### src/rtl/ahb_err_inject_sched.sv
// ahb_err_inject_sched
// Picks transfers to a programmable address window for an AHB ERROR response
// and sequences the two-cycle ERROR on HREADYOUT_M/HRESP_M in place of the
// real slave response. Selection follows an every-Nth period and an optional
// total injection budget.

module ahb_err_inject_sched #(
  parameter int ADDR_WIDTH = 32,
  parameter int CNT_WIDTH  = 16
) (
  input  logic                  HCLK,
  input  logic                  HRESET,
  input  logic                  cfg_enable,
  input  logic [ADDR_WIDTH-1:0] cfg_addr_lo,
  input  logic [ADDR_WIDTH-1:0] cfg_addr_hi,
  input  logic [CNT_WIDTH-1:0]  cfg_period,
  input  logic [CNT_WIDTH-1:0]  cfg_budget,
  input  logic                  HSEL,
  input  logic                  HREADY,
  input  logic                  HWRITE,
  input  logic [1:0]            HTRANS,
  input  logic [ADDR_WIDTH-1:0] HADDR,
  input  logic                  HREADYOUT,
  input  logic                  HRESP,
  output logic                  HREADYOUT_M,
  output logic                  HRESP_M,
  output logic                  inject,
  output logic [CNT_WIDTH-1:0]  inject_count,
  output logic                  done
);

  localparam logic [CNT_WIDTH-1:0] CNT_ONE = {{(CNT_WIDTH-1){1'b0}}, 1'b1};

  typedef enum logic [1:0] {
    ST_IDLE = 2'd0,
    ST_ERR1 = 2'd1,
    ST_ERR2 = 2'd2
  } state_t;

  // Saturating increment: the counter sticks at all-ones instead of wrapping.
  function automatic logic [CNT_WIDTH-1:0] sat_inc(input logic [CNT_WIDTH-1:0] v);
    sat_inc = (&v) ? v : v + CNT_ONE;
  endfunction

  // Terminal count of the period counter; a period of 0 behaves as 1.
  function automatic logic [CNT_WIDTH-1:0] period_last(input logic [CNT_WIDTH-1:0] p);
    period_last = (p == '0) ? '0 : p - CNT_ONE;
  endfunction

  state_t                 state_p1;
  state_t                 state_nxt;
  logic [CNT_WIDTH-1:0]   period_cnt;

  logic                   vld_p0;
  logic                   in_win_p0;
  logic                   qual_p0;
  logic                   wrap_p0;
  logic                   select_p0;

  // Address phase (p0): HWRITE and HTRANS[0] do not influence selection.
  logic                   unused_in;
  assign unused_in = HWRITE ^ HTRANS[0];

  // ERR1 holds the bus HREADY low, so no address phase can be accepted there;
  // gating on the state keeps a misbehaving HREADY from re-triggering.
  assign vld_p0    = HSEL & HREADY & HTRANS[1] & (state_p1 != ST_ERR1);
  // An empty or inverted window (lo >= hi) can never satisfy both compares.
  assign in_win_p0 = (HADDR >= cfg_addr_lo) && (HADDR < cfg_addr_hi);
  assign qual_p0   = vld_p0 & in_win_p0 & cfg_enable;
  // >= rather than == so a live reduction of cfg_period below the current
  // count wraps at the next qualifying transfer instead of running to overflow.
  assign wrap_p0   = (period_cnt >= period_last(cfg_period));
  assign select_p0 = qual_p0 & wrap_p0 & ~done;

  assign done = (cfg_budget != '0) && (inject_count == cfg_budget);

  // Period counter: advances on every qualifying transfer, held at 0 while disabled.
  always_ff @(posedge HCLK or posedge HRESET) begin
    if (HRESET) begin
      period_cnt <= '0;
    end else if (!cfg_enable) begin
      period_cnt <= '0;
    end else if (qual_p0) begin
      period_cnt <= wrap_p0 ? '0 : period_cnt + CNT_ONE;
    end
  end

  // Injection counter: one count per entry into ERR1.
  always_ff @(posedge HCLK or posedge HRESET) begin
    if (HRESET) begin
      inject_count <= '0;
    end else if (select_p0) begin
      inject_count <= sat_inc(inject_count);
    end
  end

  // Data phase (p1): response sequencer state register.
  always_ff @(posedge HCLK or posedge HRESET) begin
    if (HRESET) begin
      state_p1 <= ST_IDLE;
    end else begin
      state_p1 <= state_nxt;
    end
  end

  // Next-state logic: ERR1 drains the real slave's data phase, ERR2 is one cycle.
  always_comb begin
    state_nxt = state_p1;
    case (state_p1)
      ST_IDLE: begin
        if (select_p0) state_nxt = ST_ERR1;
      end
      ST_ERR1: begin
        if (HREADYOUT) state_nxt = ST_ERR2;
      end
      ST_ERR2: begin
        state_nxt = select_p0 ? ST_ERR1 : ST_IDLE;
      end
      default: begin
        state_nxt = ST_IDLE;
      end
    endcase
  end

  // Output decode: pass-through in IDLE, forced ERROR response otherwise.
  always_comb begin
    HREADYOUT_M = HREADYOUT;
    HRESP_M     = HRESP;
    inject      = 1'b0;
    case (state_p1)
      ST_ERR1: begin
        HREADYOUT_M = 1'b0;
        HRESP_M     = 1'b1;
        inject      = 1'b1;
      end
      ST_ERR2: begin
        HREADYOUT_M = 1'b1;
        HRESP_M     = 1'b1;
        inject      = 1'b1;
      end
      default: begin
        HREADYOUT_M = HREADYOUT;
        HRESP_M     = HRESP;
        inject      = 1'b0;
      end
    endcase
  end

endmodule

### config.mk
export PLATFORM = ihp-sg13g2
export DESIGN_NAME = ahb_err_inject_sched
export DESIGN_NICKNAME = d
export VERILOG_FILES = /design/src/rtl/ahb_err_inject_sched.sv
export SDC_FILE = /design/constraint.sdc
export NUM_CORES = 1
export LEC_CHECK = 0
export ABC_AREA = 0
export BUFFER_PORTS_ARGS = -buffer_cell sg13g2_buf_1
export CAP_MARGIN = 25
export CELL_PAD_IN_SITES_DETAIL_PLACEMENT = 1
export CELL_PAD_IN_SITES_GLOBAL_PLACEMENT = 1
export CORE_MARGIN = 20
export CORE_UTILIZATION = 42
export CTS_CLUSTER_SIZE = 8
export DETAILED_ROUTE_END_ITERATION = 6
export GPL_TIMING_DRIVEN = 1
export HOLD_SLACK_MARGIN = 0.03
export PLACE_DENSITY_LB_ADDON = 0.1
export SLEW_MARGIN = 0
export SYNTH_ARGS = -nofsm -noshare
export SYNTH_HDL_FRONTEND = slang
export SYNTH_SLANG_ARGS = --single-unit
### constraint.sdc
create_clock -name HCLK -period 3.4 [get_ports HCLK]
set_input_delay 0.51 -clock HCLK [delete_from_list [all_inputs] [get_ports HCLK]]
set_output_delay 0.51 -clock HCLK [all_outputs]
set_load 0.05 [all_outputs]
Yosys cells after proc, flatten, opt, wreduce, memory -nomap -nowiden
Index checks and enable logic that the tools add are counted.
- add/sub/neg operators: 3
- $mul: 0
- divide/modulo/power cells: 0
- order comparisons: 3
- eq/ne operators: 7
- shift operators: 0
- multiplexer cells: 11
- bitwise operators: 9
- reductions and logical operators: 9
- operators by type and width (kind ; count):
    16-bit two-way mux ; 4
    16-bit by 1-bit adder with 16-bit output, second input constant ; 2
    32-bit greater-or-equal comparator ; 1
    32-bit < comparator ; 1
    16-bit equality test ; 1
    16-bit greater-or-equal comparator ; 1
    16-bit zero test ; 1
    16-bit AND reduction ; 1
    16-bit nonzero test ; 1
    16-bit by 1-bit subtractor with 16-bit output, second input constant ; 1
    1-bit bitwise AND ; 7
    2-bit one-hot mux with 3 select lines ; 1
    2-bit two-way mux ; 2
    2-bit by 1-bit != test with 1-bit output, second input constant ; 2
    2-bit != test, second input constant ; 2
    2-bit AND reduction ; 2
    1-bit two-way mux ; 3
    2-bit by 1-bit equality test with 1-bit output, second input constant ; 1
    2-bit equality test, second input constant ; 1
    1-bit logical AND ; 2
    2-bit zero test ; 1
    1-bit inverter ; 2
    1-bit one-hot mux with 2 select lines ; 1
    2-bit OR reduction ; 1
- bits in registers: 34
- latch bits: 0
- RAM bits: 0
- memory bits (read-only): 0
- logic and storage cells: 45
- memories kept: 0

Depth between registers and ports, before layout
Gate-level depths: netlist of the first run.
- word-level depth: 9
- gate-level depth with buffers: 13

Worst setup path after synthesis of the first run
No wires, ideal clock.
- path type: input-to-reg
- from: in cfg_period[1]
- to: reg inject_count[8]
- data arrival time: 2.208 ns
- slack: 1.061 ns
- stages on the path: 13
- buffers on the path: 3
- cells stage by stage: or4_1 buf_4 nor4_2 nand4_1 inv_2 a221oi_1 a221oi_1 nand2_1 o21ai_1 buf_4 buf_8 nand4_1 xnor2_1
- word-level cells in the longest chain between the ends: 6
- elaborated cells on any way between the ends: 7
- classes of those cells: 1 x add/sub; 1 x order compare; 1 x mux; 2 x bitwise; 2 x reduce/logical
- RTL lines (item ; line ; source):
    start: declaration ; 16 ; input logic [CNT_WIDTH-1:0] cfg_period,
    16-bit by 1-bit subtractor with 16-bit output or 16-bit zero test (tied branches) ; 47 ; period_last = (p == '0) ? '0 : p - CNT_ONE;
    16-bit two-way mux (*) ; 47 ;
    16-bit greater-or-equal comparator (*) ; 72 ; assign wrap_p0 = (period_cnt >= period_last(cfg_period));
    1-bit bitwise AND (*) (2 in series) ; 73 ; assign select_p0 = qual_p0 & wrap_p0 & ~done;
    2-bit AND reduction (no source line) (*) ; -- ;
    end signal: assignment ; 93 ; inject_count <= sat_inc(inject_count);
    end: declaration ; 28 ; output logic [CNT_WIDTH-1:0] inject_count,
Every way passes the cells marked *; elsewhere a longest branch is shown, timed or not.
A chain may end at the register's enable or synchronous reset.

Worst setup path in the final report of the first run
- from: in cfg_period[1]
- to: reg inject_count[10]
The elaborated chain is that of the path after synthesis.

==> flow_summary.ini, run 1 <==
[drt]
vias_per_cell = 5.91
vias = 4495
drt_iter0_markers = 160
drc_errors = 0
first_pass_iters = 4
wl_metal3_um = 8030
wire_per_inst_um = 24.9
route.metal4.wl_um = 272
antenna_left = 0
wl_metal2_um = 10600
wl_um = 18900

[cells_and_area]
areaGrowthSynthToFinish_pct = 16.1
final_cells = 760
drive_above_1_share_pct = 1.71
n_antenna_cell = 0
fin_nets = 894

[logic_synthesis]
syn_nets = 738
ys_seq_area_share_pct = 23.0
netlist_area_um2 = 7240
yosysWarnings = 1
ys_ff_latch = 34
synthTopCellsByArea = dfrbpq_1, xnor2_1, nand2b_1, o21ai_1, nand4_1
synth_cell_types = 32
syn_avg_cell_area_um2 = 12.1
synth_top_area_share_pct = 23.0
synth_largest_area_cell = dfrbpq_1
syn_inst = 600

[die]
taps = 0
start_util_pct = 43.0
pin_count = 158
core_um2 = 16800
rows = 34
die-area_um2 = 29300
die_y_um = 171
fp.dieW_um = 171

[power_and_ir_drop]
p_seq_share_pct = 57.7
swShare_pct = 22.5
peakVddDrop_uv = 1220
p_comb_share_pct = 20.4
clkPwrFrac_pct = 21.9
p_per_area_nw_per_um2 = 111
p_int_mw = 0.723
p_switching_mw = 0.210
power.leakage_nw = 471

[grt]
grt_max_degree = 9
grt_pass1_wl_um = 29800
antenna_found_initial = 0
grt_pass1_vias = 4882
grt_usage_pct = 8.65
grt-ovfl-total = 0

[timing]
clock_skew_ps = 8.54
setup_violations = 0
relSlewSlack_pct = 79.8
slew_viol_final = 0
setup_slack_ps = 598
drv_fanout = 0
timing.fmax_mhz = 357
tns_ps = 0
hold_viol = 0
period_share_pct = 82.4
grt_setup_unrepaired = false
worst_pin_slew_ps = 506
fin_crit_ps = 2800

[min_path]
hold_path.class = register to register

[clock_network]
clock_latency_ps = 230
cts.htree.levels = 3
clockBufferDepth = 2
cts_made_buffers = 9
cts_root_buf = buf_4
postCtsSetupBuffers = 0
ctsResizeCount = 0
hold_buffers = 0
cts_tree = done
clk_pin_slew_ps = 40
cts_sinks = 34

[worst_setup_path]
critPathCaptureType = register
crit_chain = buf_1 > or4_1 > nor4_1 > nand2b_1 > a221oi_1 > o21ai_1 > a221oi_1 > nand2_1 > o21ai_1 > buf_1 > nand4_1 > xnor2_1
critical-path-max-stage-delay_ps = 440
critPathKind = input port to register
cp.arrival_ps = 2910
start_kind = input port
crit_fanout = 8
cp.required_ps = 3510
cp_slowest_cell = nor4_1

[place]
port_buffers = 155
place.gp.congestion = 0.594
dp.cells = 745
pre_cts_ws_ps = 374
place_hpwl_um = 16700

[outcome]
run_status = completed

[flow_run]
drv_cap = 0
## worst max-delay path, delay by kind of cell
family | cells | cell delay (ps)
and+or+nand+nor | 5 | 1130
xor gates and xnor gates | 1 | 120
AOI/OAI and AO/OA | 4 | 810
buffers and inverters | 2 | 330
## cells in the mapped netlist
master and count:
nand3b_1 5, nor4_1 15, buf_8 2, nand2b_1 57, inv_2 1, xor2_1 12, inv_1 49, nor3_1 14
a221oi_1 20, a21o_1 8, and2_1 13, o21ai_1 55, xnor2_1 47, nor2b_1 32, buf_2 2, or2_1 7
nor3_2 1, a21oi_1 25, nor2_1 42, a22oi_1 11, buf_1 19, nand3_1 32, and3_1 8, mux2_1 3
buf_4 2, nand4_1 30, nor4_2 1, or4_1 6, dfrbpq_1 34, and4_1 7, nand2_1 34, or3_1 6
## area by class of cell
type / count / area [um^2]
Fill cell: 1342 / 8440
Clock buffer: 9 / 131
Multi-Input combinational cell: 491 / 5060
Timing Repair Buffer: 170 / 1240
Sequential cell: 34 / 1670
Inverter: 50 / 274
Clock inverter: 6 / 32.7
## cell usage in the layout, fill, tap and decap left out, types with 5 or more instances in the layout
| cell | n |
|---|---|
| dfrbpq_1 | 34 |
| a21oi_1 | 25 |
| nor2b_1 | 32 |
| or2_1 | 7 |
| nand4_1 | 30 |
| inv_1 | 55 |
| a221oi_1 | 20 |
| buf_4 | 9 |
| and4_1 | 7 |
| a22oi_1 | 11 |
| o21ai_1 | 55 |
| nand3b_1 | 5 |
| nand2b_1 | 57 |
| nand3_1 | 32 |
| xnor2_1 | 47 |
| buf_1 | 169 |
| nand2_1 | 34 |
| or4_1 | 6 |
| xor2_1 | 12 |
| or3_1 | 6 |
| a21o_1 | 8 |
| nor2_1 | 42 |
| nor3_1 | 14 |
| and3_1 | 8 |
| nor4_1 | 15 |
| and2_1 | 13 |
## sequential cells by signal, summed over array words and instances (netlist names)
name and count:
period_cnt 16, state_p1 2, inject_count 16
## stage by stage
stage	area [um^2]	hold slack, ps	total power, mW	util (%)
after CTS	8400	316	0.940	49.9
after detailed placement	8240	304	0.735	48.9
after global placement	8240	298	0.728	48.9
after floorplan	7240	277	0.658	-
final	8400	318	0.933	49.9
after global routing	8400	338	0.981	49.9
## cells by family after synthesis
family / count (synthesis) / synth area share (%)
buf+inv: 75 / 7.00
xor+xnor: 59 / 11.8
compound gates: 119 / 17.1
mux: 3 / 0.752
flops: 34 / 23.0
simple gates: 310 / 40.3
## routing by layer
layer	track usage (%)	share of wire, %
Metal2	22.5	56
Metal3	13.2	42
Metal4	0	1.4
Metal5	0	0
## power by group through the flow
stage               Clock (mW)  Combinational, mW  Sequential, mW
floorplan                    0              0.113           0.545
global placement             0              0.183           0.545
detailed placement           0              0.190           0.545
CTS                      0.211              0.190           0.539
global route             0.230              0.213           0.538
finish                   0.204              0.190           0.539
## worst paths after layout
check | start | slack, ps | depth (start not counted) | end
min in group asynchronous | HRESET | 500 | 2 | period_cnt[2]
worst max-delay path | cfg_period[1] | 600 | 12 | inject_count[10]
worst min register to register | state_p1[1] | 320 | 1 | state_p1[1]
worst max register to register | period_cnt[0] | 1230 | 11 | inject_count[10]
worst min-delay path | state_p1[1] | 320 | 1 | state_p1[1]
max in group asynchronous | HRESET | 2130 | 5 | inject_count[4]
No activity file was read; power rests on OpenSTA's default activity.
==> run 2, diff against run 1 <==
--- a/config.mk
+++ b/config.mk
@@ -11,7 +11,7 @@
 export CELL_PAD_IN_SITES_DETAIL_PLACEMENT = 1
 export CELL_PAD_IN_SITES_GLOBAL_PLACEMENT = 1
 export CORE_MARGIN = 20
-export CORE_UTILIZATION = 42
+export CORE_UTILIZATION = 39
 export CTS_CLUSTER_SIZE = 8
 export DETAILED_ROUTE_END_ITERATION = 6
 export GPL_TIMING_DRIVEN = 1
==> constraint.sdc (replaced) <==
create_clock -name HCLK -period 2.74 [get_ports HCLK]
set_input_delay 0.411 -clock HCLK [delete_from_list [all_inputs] [get_ports HCLK]]
set_output_delay 0.411 -clock HCLK [all_outputs]
set_load 0.05 [all_outputs]
==> run 2 against run 1 <==
Compared with the run above:
- worst hold slack lost 7.3 ps
- die area is 5.9% higher
- power up 24%
- global-route usage down 0.23 points
- largest power group unchanged
==> flow_summary.ini, run 2 (synthesized netlist as in run 1, its figures left out) <==
[timing]
drv_fanout = 0
slew_viol_final = 0
grt_setup_unrepaired = false
relSlewSlack_pct = 87.8
tns_ps = 0
setup_slack_ps = 299
setup_violations = 0
fin_crit_ps = 2440
worst_pin_slew_ps = 307
timing.fmax_mhz = 410
hold_viol = 0
period_share_pct = 89.1
clock_skew_ps = 4.04
hold_ws_ps = 311

[clock_network]
hold_buffers = 0
postCtsSetupBuffers = 0
clock_latency_ps = 230
ctsResizeCount = 0
cts_tree = done
cts_root_buf = buf_4
cts_sinks = 34
clk_pin_slew_ps = 40
cts.htree.levels = 3
cts_made_buffers = 9
clockBufferDepth = 2

[cells_and_area]
final_common_cell = buf_1
design_area_um2 = 8470
top_regs = inject_count: 16 flops, period_cnt: 16 flops, state_p1: 2 flops
areaGrowthSynthToFinish_pct = 17.1
final_cell_mix = buf_1, nand2b_1, inv_1, o21ai_1, xnor2_1
fillers = 1407
n_antenna_cell = 0
multi_input_area_um2 = 5060
fin_nets = 901
register_area_um2 = 1670
drive_above_1_share_pct = 1.83

[grt]
grt-ovfl-total = 0
grt_max_degree = 9
grt_pass1_wl_um = 30800
grt_pass1_vias = 5011
antenna_found_initial = 0
grt_usage_pct = 8.42

[drt]
drt_iter0_markers = 179
first_pass_iters = 4
vias = 4547
wire_per_inst_um = 25.5
drc_errors = 0
antenna_left = 0
vias_per_cell = 5.93
wl_um = 19500

[worst_setup_path]
cp_slowest_cell = or4_1
crit_chain = buf_1 > or4_1 > buf_2 > nor4_1 > nand2b_1 > a221oi_1 > o21ai_1 > a221oi_1 > and2_1 > a221oi_1 > o21ai_1 > buf_8 > buf_1 > nor2_1
cp.arrival_ps = 2550
cpMostUsedCell = a221oi_1
cp.required_ps = 2850
critical-path-max-stage-delay_ps = 280
crit_fanout = 8
start_kind = input port
critPathCaptureType = register
critPathKind = input port to register
rr_worst_depth = 11

[power_and_ir_drop]
p_per_area_nw_per_um2 = 137
peakVddDrop_uv = 2140
clkPwrFrac_pct = 21.6
swShare_pct = 22.3
power.leakage_nw = 544
p_total_mw = 1.16
p_switching_mw = 0.258
p_comb_share_pct = 20.7
p_seq_share_pct = 57.8
p_int_mw = 0.899

[die]
pin_count = 158
taps = 0
die-area_um2 = 31100
fp.dieW_um = 176
die_y_um = 176
start_util_pct = 40.3
core_um2 = 18000
rows = 35

[place]
place.gp.congestion = 0.593
dpl_cell_area_um2 = 8310
port_buffers = 155
place_hpwl_um = 17300
pre_cts_ws_ps = 89.5

[outcome]
run_status = completed

[min_path]
holdPathStages = 1
hold_path.class = register to register

[flow_run]
drv_cap = 0
-- run 2: cell types whose count changed in the layout (fill, tap and decap cells not counted) --
| cell | previous run | this run |
|---|---|---|
| buf_1 | 169 | 175 |
| buf_8 | 0 | 1 |
-- run 2: routing by layer --
layer	vias up	track usage, %	wire, um
Metal2	2040	21.9	10900
Metal1	2464	-	-
Metal5	-	0	0
Metal4	0	0.0733	307
Metal3	43	12.8	8300
-- run 2: worst max-delay path: cells and delay by family --
kind / cells / cell delay [ps]
AND/OR/NAND/NOR: 5 / 800
AO/OA/AOI/OAI: 5 / 870
buffers and inverters: 4 / 470
-- run 2: layout make-up --
type                            instances  share of cell area [%]
Clock buffer                            9                    1.54
Clock inverter                          6                   0.386
Timing Repair Buffer                  177                    15.4
Inverter                               50                    3.23
Multi-Input combinational cell        491                    59.8
Sequential cell                        34                    19.7
-- run 2: final timing paths --
kind,startpoint,endpoint,slack [ps]
max,cfg_period[1],period_cnt[7],300
min,state_p1[1],state_p1[1],310
max reg2reg,period_cnt[0],inject_count[13],710
min reg2reg,state_p1[1],state_p1[1],310
max in group asynchronous,HRESET,inject_count[5],1760
min in group asynchronous,HRESET,period_cnt[2],470
-- run 2: power by group through the flow --
stage               Combinational, mW  Clock (mW)  Sequential [mW]
floorplan                       0.140           0            0.677
global placement                0.230           0            0.677
detailed placement              0.239           0            0.677
CTS                             0.240       0.256            0.669
global route                    0.268       0.280            0.668
finish                          0.239       0.249            0.669
-- run 2: stage by stage --
step,cells,utilization [%]
after global routing,767,47.1
final,767,47.1
after CTS,767,47.1
after global placement,752,46.2
after detailed placement,752,46.2
after floorplan,600,-
